[src/rtl/exec_sequencer_if.sv]
// Instruction-decode and memory-beat signal bundle for exec_sequencer.
// The slave modport is the sequencer side; the master modport is the
// decode/memory environment that drives it.
interface exec_sequencer_if #(
    parameter int IDX_W = 4
) ();
    // Instruction handshake from decode
    logic             instr_valid;
    logic [3:0]       functype;
    logic [IDX_W-1:0] cycle_count;
    logic             v_en;
    logic             s_en;
    logic             instr_ready;

    // Memory beat handshake
    logic             mem_ready;
    logic             mem_req;
    logic             mem_we;
    logic [IDX_W-1:0] elem_idx;

    // Register file write-back and status
    logic             vrf_we;
    logic [IDX_W-1:0] wb_idx;
    logic             srf_we;
    logic             busy;
    logic             done;
    logic             illegal;

    modport slave (
        input  instr_valid, functype, cycle_count, v_en, s_en, mem_ready,
        output instr_ready, busy, mem_req, mem_we, elem_idx,
               vrf_we, wb_idx, srf_we, done, illegal
    );

    modport master (
        output instr_valid, functype, cycle_count, v_en, s_en, mem_ready,
        input  instr_ready, busy, mem_req, mem_we, elem_idx,
               vrf_we, wb_idx, srf_we, done, illegal
    );
endinterface

[src/rtl/exec_sequencer.sv]
// Execution sequencer: accepts one decoded instruction at a time, runs
// single-cycle execute for register ops, or a multi-beat memory sequence
// for VLD/VST, and emits register-file write strobes and a retire pulse.
// Every output except instr_ready/busy is a register; those two are decoded
// from the registered state only.
module exec_sequencer #(
    parameter int IDX_W = 4
) (
    input  logic              clk,
    input  logic              rst_n,
    exec_sequencer_if.slave   bus
);

    typedef enum logic [3:0] {
        OP_VADD = 4'b0000,
        OP_VDOT = 4'b0001,
        OP_SMUL = 4'b0010,
        OP_SST  = 4'b0011,
        OP_VLD  = 4'b0100,
        OP_VST  = 4'b0101,
        OP_SLL  = 4'b0110,
        OP_SLH  = 4'b0111,
        OP_NOP  = 4'b1111
    } op_e;

    typedef enum logic [2:0] {
        ST_IDLE = 3'd0,
        ST_EXEC = 3'd1,
        ST_MEM  = 3'd2,
        ST_WB   = 3'd3,
        ST_FIN  = 3'd4
    } state_e;

    // Opcodes 1000..1110 are unassigned; 1111 is NOP and is legal.
    function automatic logic is_undefined(input logic [3:0] op);
        return (op[3] == 1'b1) && (op != OP_NOP);
    endfunction

    // Only defined, non-NOP register ops may raise a write strobe in EXEC.
    function automatic logic exec_may_write(input logic [3:0] op);
        return (!is_undefined(op)) && (op != OP_NOP);
    endfunction

    state_e           state_r;
    logic [3:0]       op_r;
    logic [IDX_W-1:0] cnt_r;
    logic             v_en_r;
    logic             s_en_r;

    logic             mem_req_r;
    logic             mem_we_r;
    logic [IDX_W-1:0] elem_idx_r;
    logic             vrf_we_r;
    logic [IDX_W-1:0] wb_idx_r;
    logic             srf_we_r;
    logic             done_r;
    logic             illegal_r;

    logic             idle_s;
    logic             transfer_s;
    logic             last_beat_s;

    assign idle_s      = (state_r == ST_IDLE);
    assign transfer_s  = bus.instr_valid && idle_s;
    assign last_beat_s = (elem_idx_r == cnt_r);

    // Sequencer FSM with all registered outputs updated alongside the state.
    always_ff @(posedge clk or negedge rst_n) begin
        if (!rst_n) begin
            state_r    <= ST_IDLE;
            op_r       <= 4'b0000;
            cnt_r      <= {IDX_W{1'b0}};
            v_en_r     <= 1'b0;
            s_en_r     <= 1'b0;
            mem_req_r  <= 1'b0;
            mem_we_r   <= 1'b0;
            elem_idx_r <= {IDX_W{1'b0}};
            vrf_we_r   <= 1'b0;
            wb_idx_r   <= {IDX_W{1'b0}};
            srf_we_r   <= 1'b0;
            done_r     <= 1'b0;
            illegal_r  <= 1'b0;
        end else begin
            // Strobes and the retire pulse are single-cycle unless re-armed below.
            vrf_we_r <= 1'b0;
            srf_we_r <= 1'b0;
            done_r   <= 1'b0;

            case (state_r)
                ST_IDLE: begin
                    if (transfer_s) begin
                        op_r   <= bus.functype;
                        cnt_r  <= bus.cycle_count;
                        v_en_r <= bus.v_en;
                        s_en_r <= bus.s_en;
                        if ((bus.functype == OP_VLD) || (bus.functype == OP_VST)) begin
                            state_r    <= ST_MEM;
                            mem_req_r  <= 1'b1;
                            mem_we_r   <= (bus.functype == OP_VST);
                            elem_idx_r <= {IDX_W{1'b0}};
                        end else begin
                            // Register op: the EXEC cycle shows the strobes and retires.
                            state_r  <= ST_EXEC;
                            done_r   <= 1'b1;
                            wb_idx_r <= {IDX_W{1'b0}};
                            if (exec_may_write(bus.functype)) begin
                                vrf_we_r <= bus.v_en;
                                srf_we_r <= bus.s_en;
                            end else begin
                                vrf_we_r <= 1'b0;
                                srf_we_r <= 1'b0;
                            end
                            if (is_undefined(bus.functype)) begin
                                illegal_r <= 1'b1;
                            end else begin
                                illegal_r <= illegal_r;
                            end
                        end
                    end else begin
                        state_r <= ST_IDLE;
                    end
                end

                ST_EXEC: begin
                    state_r <= ST_IDLE;
                end

                ST_MEM: begin
                    if (bus.mem_ready) begin
                        // Load data returns one cycle after the beat is accepted,
                        // so the write for beat k lands on the following cycle.
                        if (op_r == OP_VLD) begin
                            vrf_we_r <= 1'b1;
                            wb_idx_r <= elem_idx_r;
                        end else begin
                            vrf_we_r <= 1'b0;
                        end
                        if (last_beat_s) begin
                            // Index stays at the count: no wrap after beat 15.
                            mem_req_r <= 1'b0;
                            mem_we_r  <= 1'b0;
                            done_r    <= 1'b1;
                            state_r   <= (op_r == OP_VLD) ? ST_WB : ST_FIN;
                        end else begin
                            elem_idx_r <= elem_idx_r + {{(IDX_W-1){1'b0}}, 1'b1};
                        end
                    end else begin
                        // Stall: hold the beat indefinitely until memory accepts it.
                        state_r <= ST_MEM;
                    end
                end

                ST_WB: begin
                    state_r <= ST_IDLE;
                end

                ST_FIN: begin
                    state_r <= ST_IDLE;
                end

                default: begin
                    state_r   <= ST_IDLE;
                    mem_req_r <= 1'b0;
                    mem_we_r  <= 1'b0;
                end
            endcase
        end
    end

    assign bus.instr_ready = idle_s;
    assign bus.busy        = !idle_s;
    assign bus.mem_req     = mem_req_r;
    assign bus.mem_we      = mem_we_r;
    assign bus.elem_idx    = elem_idx_r;
    assign bus.vrf_we      = vrf_we_r;
    assign bus.wb_idx      = wb_idx_r;
    assign bus.srf_we      = srf_we_r;
    assign bus.done        = done_r;
    assign bus.illegal     = illegal_r;

endmodule

[src/flat_wrapper.sv]
// flat-port wrapper written by rule: the top's interface ports become plain ports
module exec_sequencer_flat 
#(
    parameter int IDX_W = 4
)
  (clk, rst_n, bus_instr_valid, bus_functype, bus_cycle_count, bus_v_en, bus_s_en, bus_mem_ready, bus_instr_ready, bus_busy, bus_mem_req, bus_mem_we, bus_elem_idx, bus_vrf_we, bus_wb_idx, bus_srf_we, bus_done, bus_illegal);
  exec_sequencer_if #(.IDX_W(IDX_W)) bus_i ();
  input  logic clk;
  input  logic rst_n;
  input wire logic [$bits(bus_i.instr_valid)-1:0] bus_instr_valid;
  input wire logic [$bits(bus_i.functype)-1:0] bus_functype;
  input wire logic [$bits(bus_i.cycle_count)-1:0] bus_cycle_count;
  input wire logic [$bits(bus_i.v_en)-1:0] bus_v_en;
  input wire logic [$bits(bus_i.s_en)-1:0] bus_s_en;
  input wire logic [$bits(bus_i.mem_ready)-1:0] bus_mem_ready;
  output wire logic [$bits(bus_i.instr_ready)-1:0] bus_instr_ready;
  output wire logic [$bits(bus_i.busy)-1:0] bus_busy;
  output wire logic [$bits(bus_i.mem_req)-1:0] bus_mem_req;
  output wire logic [$bits(bus_i.mem_we)-1:0] bus_mem_we;
  output wire logic [$bits(bus_i.elem_idx)-1:0] bus_elem_idx;
  output wire logic [$bits(bus_i.vrf_we)-1:0] bus_vrf_we;
  output wire logic [$bits(bus_i.wb_idx)-1:0] bus_wb_idx;
  output wire logic [$bits(bus_i.srf_we)-1:0] bus_srf_we;
  output wire logic [$bits(bus_i.done)-1:0] bus_done;
  output wire logic [$bits(bus_i.illegal)-1:0] bus_illegal;
  assign bus_i.instr_valid = bus_instr_valid;
  assign bus_i.functype = bus_functype;
  assign bus_i.cycle_count = bus_cycle_count;
  assign bus_i.v_en = bus_v_en;
  assign bus_i.s_en = bus_s_en;
  assign bus_i.mem_ready = bus_mem_ready;
  assign bus_instr_ready = bus_i.instr_ready;
  assign bus_busy = bus_i.busy;
  assign bus_mem_req = bus_i.mem_req;
  assign bus_mem_we = bus_i.mem_we;
  assign bus_elem_idx = bus_i.elem_idx;
  assign bus_vrf_we = bus_i.vrf_we;
  assign bus_wb_idx = bus_i.wb_idx;
  assign bus_srf_we = bus_i.srf_we;
  assign bus_done = bus_i.done;
  assign bus_illegal = bus_i.illegal;
  exec_sequencer #(.IDX_W(IDX_W)) u_core (.clk(clk), .rst_n(rst_n), .bus(bus_i));
endmodule
[config.mk]
export PLATFORM = asap7
export DESIGN_NAME = exec_sequencer_flat
export DESIGN_NICKNAME = d
export VERILOG_FILES = /design/src/rtl/exec_sequencer_if.sv /design/src/rtl/exec_sequencer.sv /design/src/flat_wrapper.sv
export SDC_FILE = /design/constraint.sdc
export NUM_CORES = 1
export LEC_CHECK = 0
export ABC_AREA = 1
export BUFFER_PORTS_ARGS = -buffer_cell BUFx2_ASAP7_75t_R
export CORE_UTILIZATION = 35
export CORNER = BC
export DETAILED_ROUTE_END_ITERATION = 6
export PLACE_DENSITY_LB_ADDON = 0.3
export SYNTH_ARGS = -nofsm -noshare
export SYNTH_HDL_FRONTEND = slang
export SYNTH_SLANG_ARGS = --single-unit
[constraint.sdc]
# times in ps, capacitances in fF
create_clock -name clk -period 180 [get_ports clk]
set_input_delay 36 -clock clk [delete_from_list [all_inputs] [get_ports clk]]
set_output_delay 36 -clock clk [all_outputs]
set_load 3 [all_outputs]
Word-level counts from Yosys, hierarchy flattened:

Index checks and enable logic that the tools add are counted.

* $add $sub $neg: 1
* equality and inequality tests: 17
* multiplexer cells: 39
* bitwise logic cells: 2
* reduce and logical (&&, ||, !) cells: 14

Operators by type and width (count)
* $mux 4: 8
* $mux 1: 19
* $pmux 4 s2: 2
* $reduce_and 5->1: 3
* $eq 4x3->1 const B: 3
* $ne 2x2->1 const B: 5
* $mux 3: 3
* $eq 3x2->1 const B: 2
* $pmux 1 s3: 2
* $pmux 3 s2: 1
* $add 4x1->4 const B: 1
* $eq 4x4->1: 1
* $mux 2: 2
* $ne 2x1->1 const B: 2
* $ne 4x4->1 const B: 1
* $pmux 1 s2: 2
* $reduce_and 4->1: 1
* $eq 3x1->1 const B: 1
* $eq 3x3->1 const B: 1
* $logic_and 1x1->1: 3
* $logic_not 3->1: 1
* $ne 3x2->1 const B: 1
* $reduce_or 3->1: 1
* $logic_not 1->1: 2
* other kinds (4): 5

* register bits: 25
* input port bits: 14
* output and inout port bits: 16
* word-level logic and storage cells: 84

Longest topological paths before layout:

Gate-level depths: netlist (run 1).

* depth in word-level cells: 8
* depth in mapped cells: 8
* depth with buffers taken out: 8

Worst setup path after synthesis (run 1):

Ideal clock, no wire load.

* kind: flip-flop to flip-flop
* start point: reg u_core.elem_idx_r[0] (netlist: u_core.bus.elem_idx[0])
* end point: reg u_core.elem_idx_r[1] (netlist: u_core.bus.elem_idx[1])
* library setup time: 15.4 ps
* arrival: 165.6 ps
* data required time: 164.6 ps
* path slack: -1.0 ps
* stages on the path, launching flop included: 8
* buffers on the path: 0
* clock period less this slack: 181.0 ps
* cells stage by stage: DFFASRHQNx1 > XOR2x2 > NOR2x1 > NAND2x2 > NOR2x2 > AOI21x1 > NAND2x1 > OAI21x1

* longest elaborated chain between the ends: 4
* elaborated cells between the ends (all ways): 7
* classes of those cells: add/sub (1); eq/ne (2); mux (3); reduce/logical (1)

Ends and longest elaborated chain
* start, declared: line exec_sequencer.sv:52 `logic [IDX_W-1:0] elem_idx_r;`
* start signal, assigned: line exec_sequencer.sv:77 `elem_idx_r <= {IDX_W{1'b0}};`
* start signal, assigned: line exec_sequencer.sv:100 `elem_idx_r <= {IDX_W{1'b0}};`
* start signal, assigned: line exec_sequencer.sv:145 `elem_idx_r <= elem_idx_r + {{(IDX_W-1){1'b0}}, 1'b1};`
* $add 4x1->4: line exec_sequencer.sv:145
* $mux 4: line exec_sequencer.sv:138 `if (last_beat_s) begin`
* $mux 4: line exec_sequencer.sv:129 `if (bus.mem_ready) begin`
* $pmux 4 s2: line exec_sequencer.sv:89 `case (state_r)`

Parallel ways exist; a longest one is shown, timed or not. The select of a mux whose other input is x is not followed.
A chain may end at the register's enable or synchronous reset.

Final worst setup path (run 1):

* start point: reg u_core.state_r[0]
* end point: out bus_busy

* longest elaborated chain between the ends: 2

Ends and longest elaborated chain
* start, declared: line exec_sequencer.sv:44 `state_e state_r;`
* start signal, assigned: line exec_sequencer.sv:143 `state_r <= (op_r == OP_VLD) ? ST_WB : ST_FIN;`
* $logic_not 3->1: line exec_sequencer.sv:63 `assign idle_s = (state_r == ST_IDLE);`
* $logic_not 1->1: line exec_sequencer.sv:171 `assign bus.busy = !idle_s;`
* end, declared: line flat_wrapper.sv:17 `output wire logic [$bits(bus_i.busy)-1:0] bus_busy;`

Every way passes these cells.

==> impl_metrics.json, run 1 <==
{
  "grt_overflow": 0,
  "numCtsBuffers": 3,
  "async_flop_share": 1.00,
  "gp_congestion": 0.496,
  "timing.final.crit_share": 1.07,
  "worst_pin_slew_ps": 82.1,
  "cts_hold_buf": 0,
  "max_freq_ghz": 5.21,
  "io-pin-count": 30,
  "p_per_area_nw_per_um2": 41900,
  "synth-xor-area-share": 0.0607,
  "synth_comb_area_leader": "simple AND/OR/NAND/NOR gates",
  "synth-main-ff-cell": "DFFASRHQNx1",
  "dp_hpwl_um": 285,
  "synth_cell_types": 25,
  "insertion_delay_ps": 38,
  "yosys.area_share.simple": 0.260,
  "status": "finished, violations left",
  "hold_violations": 0,
  "routedWlPerCell_um": 1.21,
  "yosysMostFrequentCell": "INVx1",
  "num_vias": 1465,
  "grt_pass1_vias": 1386,
  "cts_root_buf": "BUFx2",
  "start_util": 0.369,
  "syn_inst": 157,
  "period_minus_slack_ps": 192,
  "diodes": 0,
  "yosys.area_share.adder": 0,
  "clkSinkCount": 25,
  "synth-compound-area-share": 0.153,
  "drtIter0Drc": 1,
  "drive_gt1_frac": 0.420,
  "endpoint_kind": "output pin",
  "setup_viol": 2,
  "finish.instance_area_um2": 29.4,
  "cts_tree": "built",
  "synth_common_cells": "INVx1, DFFASRHQNx1, NOR2x1",
  "startpoint": "u_core.state_r[0]",
  "ff2ff_setup_slack_ps": 2,
  "post-route-util": 0.497,
  "rsz0062_at_grt": "yes",
  "gr-usage-all-layers": 0.0459,
  "path_clk_slew_ps": 35,
  "violations": "negative setup slack",
  "grt_max_degree": 26,
  "cts.path.max_buffers": 2,
  "cp_data_arrival_time_ps": 156,
  "place_area_um2": 27.3,
  "die_x_um": 9.90,
  "dieHeight_um": 9.90,
  "drc": 0,
  "hold_class": "primary input to register",
  "yosysWarnings": 1,
  "dr.pass1.iters": 3,
  "leakage_nw": 16.4,
  "finalClockSkew_ps": 4.56,
  "synth_top_area_frac": 0.434,
  "htreeDepth": 1,
  "drt-total-wl_um": 355,
  "ys_seq_area_frac": 0.434,
  "area_delta_synth_final_pct": 34.7,
  "routed_via_density": 4.98,
  "yosysTopAreaCell": "DFFASRHQNx1",
  "core_area_um2": 59.2,
  "synth_area_um2": 21.9,
  "cp_max_fo": 4,
  "avgSynthCellArea_um2": 0.139,
  "drv_cap": 0,
  "setup_ws_ps": -12.1,
  "r2r_start": "u_core.state_r[0]",
  "ir_drop_v": 0.00869,
  "die-area_um2": 98.0,
  "synthTopCellsByArea": "DFFASRHQNx1, NOR2x1, INVx1",
  "cp_data_required_time_ps": 144,
  "postRouteAntennaNets": 0,
  "slew_viol_final": 0,
  "path_class": "register to output pin",
  "rows": 28,
  "port_buffers": 29,
  "maxSlewHeadroom": 0.743,
  "finalNetCount": 253,
  "ys_seq_elements": 25,
  "hp-start": "bus_s_en",
  "grt_pass1_wl_um": 588,
  "start_kind": "register"
}
[layer usage]
layer  wire [µm]  global-route usage  share of wire  up-vias
M7             0                   0              0        -
M6             0                   0              0        0
M5            18              0.0181          0.051        0
M4            27              0.0207          0.076       18
M3           163              0.0848           0.46       56
M2           146               0.103           0.41      781
M1             -                   -              -      610
[worst max-delay path, stage by stage (launching register included)]
cell         delay, ps
DFFASRHQNx1         56
NAND2x2             17
NOR2x2              11
BUFx6f              15
INVx4                5
BUFx6f              12
[timing repair]
item,in CTS,in global routing
pin swaps,2,10
resized for setup,7,10
setup endpoints to repair,8,17
setup buffers,6,8
[power breakdown]
part	leakage (nW)	internal, mW	switching (mW)
combinational	13.5	0.406	0.411
clock	0.196	0.0268	0.0678
sequential	2.71	0.270	0.0510
total	16.4	0.703	0.529
[flip-flops by register name, summed over array words and instances (netlist names)]
signal and cells:
u_core.bus.done 1, u_core.bus.illegal 1, u_core.bus.vrf_we 1, u_core.bus.elem_idx 4
u_core.cnt_r 4, u_core.bus.mem_req 1, u_core.state_r 3, u_core.bus.wb_idx 4
u_core.bus.srf_we 1, u_core.bus.mem_we 1, u_core.op_r 4
[kinds of logic (layout without fill, tap and decap cells)]
| logic type | after synthesis | in the layout |
|---|---|---|
| and+or+nand+nor | 56 | 56 |
| buffers and inverters | 35 | 92 |
| AOI/OAI and AO/OA | 32 | 32 |
| DFF | 25 | 25 |
| xor gates and xnor gates | 8 | 8 |
| other | 1 | 25 |
[layout make-up]
type	count	area, µm²
timing repair buffer	58	4.99
clock inverter	1	0.0875
sequential	25	9.48
tie	25	1.09
fill	337	29.8
tap	56	1.63
multi-input combinational	96	10.5
clock buffer	3	0.219
inverter	30	1.43
[cells in the final DEF (no fill, tap or decap), types with 3 or more instances in the layout]
cell         Yosys  routed
BUFx2            1      29
BUFx3            0      27
DFFASRHQNx1     25      25
TIEHIx1          1      25
INVx1           28      24
NOR2x1          16      16
AO21x1          10      10
OAI21x1          9       9
NAND2x1         11       8
AND2x2           8       8
NAND2x2          4       7
AND3x1           7       7
AOI21x1          6       6
INVx2            2       5
AO21x2           5       5
BUFx6f           4       5
NOR2x2           3       3
XOR2x1           3       3
XNOR2x2          3       3
NAND3x1          3       3
[worst paths after layout]
kind | to | depth (start not counted)
max in group asynchronous | u_core.bus.wb_idx[0] | 1
max reg2reg | u_core.bus.wb_idx[2] | 8
max | bus_busy | 5
min | u_core.bus.srf_we | 2
min reg2reg | u_core.bus.mem_req | 3
min in group asynchronous | u_core.bus.mem_we | 1
[stage by stage]
stage	setup WS, ps	total power [mW]	std cells	hold WS (ps)	TNS (ps)
floorplan	0.515	0.892	181	19.1	0
global placement	3.32	1.03	276	45.2	0
detailed placement	1.73	1.03	276	45.3	0
CTS	-12.9	1.19	286	2.63	-26.6
global route	-17.8	1.28	294	1.84	-78.9
finish	-12.1	1.23	294	3.41	-24.0
Power figures use the tool's default switching activity.
==> inputs of run 2 (changes only) <==
- CORE_ASPECT_RATIO: not set -> 2
- clock period: 180 -> 160 ps (I/O delays scaled with it)
==> run 2 against run 1 <==
Compared with the run above:
- critical endpoint unchanged
- the flow still finishes with violations (negative setup slack)
- sequential share of layout area down 3.8 points
- die area up 1.9%
- highest routed layer unchanged
- clock-buffer cell count up 1
- power up 36%
- sequential cell count unchanged
- combinational power up 46%
- worst setup slack worse by 21 ps
==> impl_metrics.json, run 2 (synthesized netlist as in run 1, its figures left out) <==
{
  "status": "finished, violations left",
  "violations": "negative setup slack",
  "maxSlewHeadroom": 0.748,
  "leakage_nw": 19.8,
  "gr-usage-all-layers": 0.0553,
  "tns_ps": -323,
  "drive_gt1_frac": 0.506,
  "setup.worst_path.end": "bus_busy",
  "path_class": "register to output pin",
  "grt_overflow": 0,
  "routedWlPerCell_um": 1.22,
  "grt_max_degree": 26,
  "finish.instance_area_um2": 33.4,
  "hold_class": "primary input to asynchronous set/reset pin",
  "drv_cap": 0,
  "cp_max_fo": 2,
  "die-area_um2": 100,
  "dr.max_layer_used": "M5",
  "p_per_area_nw_per_um2": 50300,
  "crit_slowest_cell": "DFFASRHQNx1",
  "cp_data_required_time_ps": 128,
  "clkSinkCount": 25,
  "dr_wl_m3_um": 231,
  "layout_common_cells": "BUFx3, BUFx2, DFFASRHQNx1, TIEHIx1, INVx1",
  "drc": 0,
  "grt_pass1_wl_um": 728,
  "cp_data_arrival_time_ps": 161,
  "num_vias": 1557,
  "period_minus_slack_ps": 193,
  "htreeDepth": 1,
  "r2r_start": "u_core.state_r[0]",
  "postRouteAntennaNets": 0,
  "insertion_delay_ps": 41,
  "hold_violations": 0,
  "finalPower_mw": 1.68,
  "dr_wl_m4_um": 31,
  "drt-total-wl_um": 415,
  "r2r_cells": 8,
  "cts_tree": "built",
  "rsz0062_at_grt": "yes",
  "cts.path.max_buffers": 2,
  "core_area_um2": 61.0,
  "ir_drop_v": 0.0240,
  "max_freq_ghz": 5.18,
  "drtIter0Drc": 21,
  "startpoint": "u_core.state_r[0]",
  "dp.cells": 315,
  "slew_viol_final": 0,
  "worst_pin_slew_ps": 80.7,
  "numCtsBuffers": 3,
  "rows": 41,
  "start_kind": "register",
  "ff2ff_setup_slack_ps": -20,
  "dp_hpwl_um": 318,
  "layout_commonest_cell": "BUFx3",
  "gp_congestion": 0.507,
  "finalClockSkew_ps": 2.45,
  "path_cells": "NAND2x2 -> NOR2x2 -> BUFx6f -> INVx4 -> BUFx6f -> BUFx6f",
  "wl_m2_um": 139,
  "area_delta_synth_final_pct": 52.9,
  "die_x_um": 7.59,
  "port_buffers": 29,
  "setup_ws_ps": -33.2,
  "reg2reg_to": "u_core.bus.elem_idx[2]",
  "routed_via_density": 4.57,
  "slowest_delay_ps": 51,
  "setup_viol": 28,
  "timing.final.crit_share": 1.21,
  "start_util": 0.358,
  "place_area_um2": 29.3,
  "finalNetCount": 274,
  "path_common_cell": "BUFx6f",
  "stdcell_count": 341,
  "io-pin-count": 30,
  "diodes": 0,
  "cts_root_buf": "BUFx4",
  "dieHeight_um": 13.2,
  "dr.pass1.iters": 2,
  "grt_pass1_vias": 1690,
  "endpoint_kind": "output pin",
  "path_clk_slew_ps": 19
}
==> run 2: critical path: cells and delay by family, from the launching register on <==
family	cells	cell delay, ps
AND/OR/NAND/NOR	2	27
flip-flops	1	51
buffers and inverters	4	42
==> run 2: power breakdown <==
group	total [mW]	switching, mW	internal [mW]	leakage, nW
Clock	0.124	0.0710	0.0534	0.272
Combinational	1.19	0.546	0.649	16.8
Sequential	0.363	0.0594	0.304	2.71
Total	1.68	0.676	1.01	19.8
==> run 2: per-layer routing <==
metal | vias to the layer above | global-route usage
M1 | 653 | -
M2 | 832 | 0.108
M3 | 56 | 0.122
M4 | 16 | 0.0186
M5 | 0 | 0.0183
M6 | 0 | 0
M7 | - | 0
==> run 2: worst min path at each step <==
stage | slack, ps | cells past startpoint | endpoint | from
6_report | 1 | 1 | u_core.bus.done | rst_n
2_1_floorplan | 15 | 0 | u_core.bus.done | rst_n
5_1_grt | 0.6 | 2 | u_core.cnt_r[0] | bus_cycle_count[0]
4_1_cts | 2 | 2 | u_core.cnt_r[3] | bus_cycle_count[3]
3_5_place_dp | 44 | 2 | u_core.bus.srf_we | bus_s_en
3_3_place_gp | 44 | 2 | u_core.bus.srf_we | bus_s_en
==> run 2: area by class of cell <==
class	count	area [µm²]
clock buffer	4	0.379
tap	82	2.39
tie	25	1.09
multi-input combinational	96	11.0
sequential	25	9.48
timing repair buffer	79	7.51
fill	331	27.6
inverter	30	1.53
==> run 2: stage by stage <==
step	util	setup slack, ps	hold WS [ps]
finish	0.548	-33.2	1.42
CTS	0.534	-33.0	2.12
global placement	0.480	-7.59	44.3
floorplan	-	-16.0	15.1
detailed placement	0.480	-9.59	44.2
global route	0.548	-40.3	0.634
==> run 2: repair_timing <==
action	in CTS	in global routing
setup buffers	19	5
endpoints found under the setup margin	19	31
pin swaps	12	10
gates cloned	1	0
hold buffers	1	0
resized for setup	32	18
hold endpoints to repair	1	0
==> inputs of run 3 (changes only) <==
- CTS_BUF_LIST: not set -> BUFx4_ASAP7_75t_R BUFx8_ASAP7_75t_R
- RECOVER_POWER: not set -> 100
==> run 3 against run 2 <==
Compared with the run above:
- the flow still finishes with violations (negative setup slack)
- via count is 0.39% higher
- die area did not move
- cell count is the same
- core utilization about the same
- power grew 0.31%
- hold slack improved by 0.062 ps
- first-iteration DRC count increased by 14%
- critical path type unchanged
- critical endpoint unchanged
- final area is essentially flat
- critical path depth did not move
- worst setup slack got worse by 0.39 ps
- register-to-register slack worse by 4 ps
- sequential cell count unchanged
- largest power group unchanged
==> impl_metrics.json, run 3 (synthesized netlist as in run 1, its figures left out) <==
{
  "endpoint_kind": "output pin",
  "cp_num_buf_inv": 4,
  "path_class": "register to output pin",
  "holdWs_ps": 1.48,
  "gp_congestion": 0.507,
  "r2r_start": "u_core.state_r[0]",
  "clkSinkCount": 25,
  "crit_slowest_cell": "DFFASRHQNx1",
  "worst_pin_slew_ps": 81.5,
  "port_buffers": 29,
  "grt_pass1_vias": 1663,
  "slew_viol_final": 0,
  "grt_pass1_wl_um": 715,
  "violations": "negative setup slack",
  "insertion_delay_ps": 40,
  "ir_drop_v": 0.0219,
  "grt_max_degree": 26,
  "path_common_cell": "BUFx6f",
  "maxSlewHeadroom": 0.745,
  "wl_m2_um": 141,
  "path_clk_slew_ps": 19,
  "p_clk_frac": 0.077,
  "htreeDepth": 1,
  "period_minus_slack_ps": 194,
  "routed_via_density": 4.58,
  "numCtsBuffers": 3,
  "cts_tree": "built",
  "drive_gt1_frac": 0.506,
  "drv_cap": 0,
  "num_vias": 1563,
  "swShare": 0.402,
  "cts_root_buf": "BUFx4",
  "start_kind": "register",
  "stdcell_count": 341,
  "io-pin-count": 30,
  "r2r_cells": 8,
  "leakage_nw": 19.7,
  "dr.pass1.iters": 2,
  "dr.max_layer_used": "M5",
  "dieHeight_um": 13.2,
  "path_cells": "NAND2x2 -> NOR2x2 -> BUFx6f -> INVx4 -> BUFx6f -> BUFx6f",
  "crit_family": "flip-flops",
  "start_util": 0.358,
  "timing.final.crit_share": 1.21,
  "hold_violations": 0,
  "dp_hpwl_um": 318,
  "postRouteAntennaNets": 0,
  "area_delta_synth_final_pct": 52.8,
  "slowest_delay_ps": 51,
  "grt_overflow": 0,
  "p_per_area_nw_per_um2": 50500,
  "finalPower_mw": 1.69,
  "reg2reg_to": "u_core.bus.elem_idx[2]",
  "setup_ws_ps": -33.6,
  "drc": 0,
  "dp.cells": 315,
  "tns_ps": -291,
  "status": "finished, violations left",
  "finalClockSkew_ps": 2.74,
  "hold_class": "primary input to asynchronous set/reset pin",
  "die_x_um": 7.59,
  "cts.path.max_buffers": 2,
  "core_area_um2": 61.0,
  "ff2ff_setup_slack_ps": -25,
  "power.internal_mw": 1.01,
  "pwr-share-seq": 0.215,
  "setup_viol": 25,
  "cp_data_required_time_ps": 128,
  "diodes": 0,
  "rsz0062_at_grt": "yes",
  "cp_max_fo": 2,
  "rows": 41,
  "dr_wl_m3_um": 239,
  "finalNetCount": 274,
  "max_freq_ghz": 5.17,
  "switchingPower_mw": 0.678,
  "p_comb_frac": 0.707,
  "gr-usage-all-layers": 0.0538,
  "drtIter0Drc": 24,
  "dr_wl_m4_um": 34,
  "layout_commonest_cell": "BUFx3",
  "drt-total-wl_um": 425,
  "layout_common_cells": "BUFx3, DFFASRHQNx1, TIEHIx1",
  "cp_data_arrival_time_ps": 162,
  "routedWlPerCell_um": 1.25,
  "die-area_um2": 100
}
[run 3: per-layer routing]
layer / track usage / vias to the layer above
M1: - / 653
M2: 0.109 / 834
M3: 0.119 / 62
M4: 0.0186 / 14
M5: 0.0147 / 0
M6: 0 / 0
M7: 0 / -
[run 3: per-stage QoR]
stage	util	cell area [µm²]	worst slack, ps
floorplan	-	23.0	-16.0
global placement	0.480	29.3	-7.59
detailed placement	0.480	29.3	-9.59
CTS	0.533	32.5	-32.6
global route	0.548	33.4	-40.4
finish	0.548	33.4	-33.6
[run 3: power groups by stage]
stage / combinational, mW / sequential (mW) / clock (mW)
2_1_floorplan: 0.651 / 0.372 / 0
3_3_place_gp: 0.876 / 0.369 / 0
3_5_place_dp: 0.885 / 0.370 / 0
4_1_cts: 1.11 / 0.360 / 0.132
5_1_grt: 1.24 / 0.369 / 0.137
6_report: 1.19 / 0.363 / 0.131
[run 3: worst max-delay path by stage]
stage | from | cells past startpoint | to
after floorplan | u_core.bus.elem_idx[0] | 6 | u_core.state_r[1]
after global placement | u_core.state_r[1] | 7 | u_core.bus.elem_idx[3]
after detailed placement | u_core.state_r[1] | 7 | u_core.bus.elem_idx[2]
after CTS | u_core.state_r[1] | 6 | bus_busy
after global routing | u_core.state_r[0] | 6 | bus_busy
final | u_core.state_r[0] | 6 | bus_busy
[run 3: final cells by class]
type / instances / area, µm²
fill: 332 / 27.6
multi-input combinational: 96 / 11.0
sequential: 25 / 9.48
timing repair buffer: 79 / 7.46
tap: 82 / 2.39
inverter: 30 / 1.53
tie: 25 / 1.09
clock buffer: 4 / 0.408
[run 3: timing repair]
item                                    CTS  global route
gates cloned                              0             1
resized for setup                        32            20
endpoints found under the setup margin   19            31
endpoints found under the hold margin     1             0
setup buffers                            19             6
pin swaps                                12            11
hold buffers                              1             0
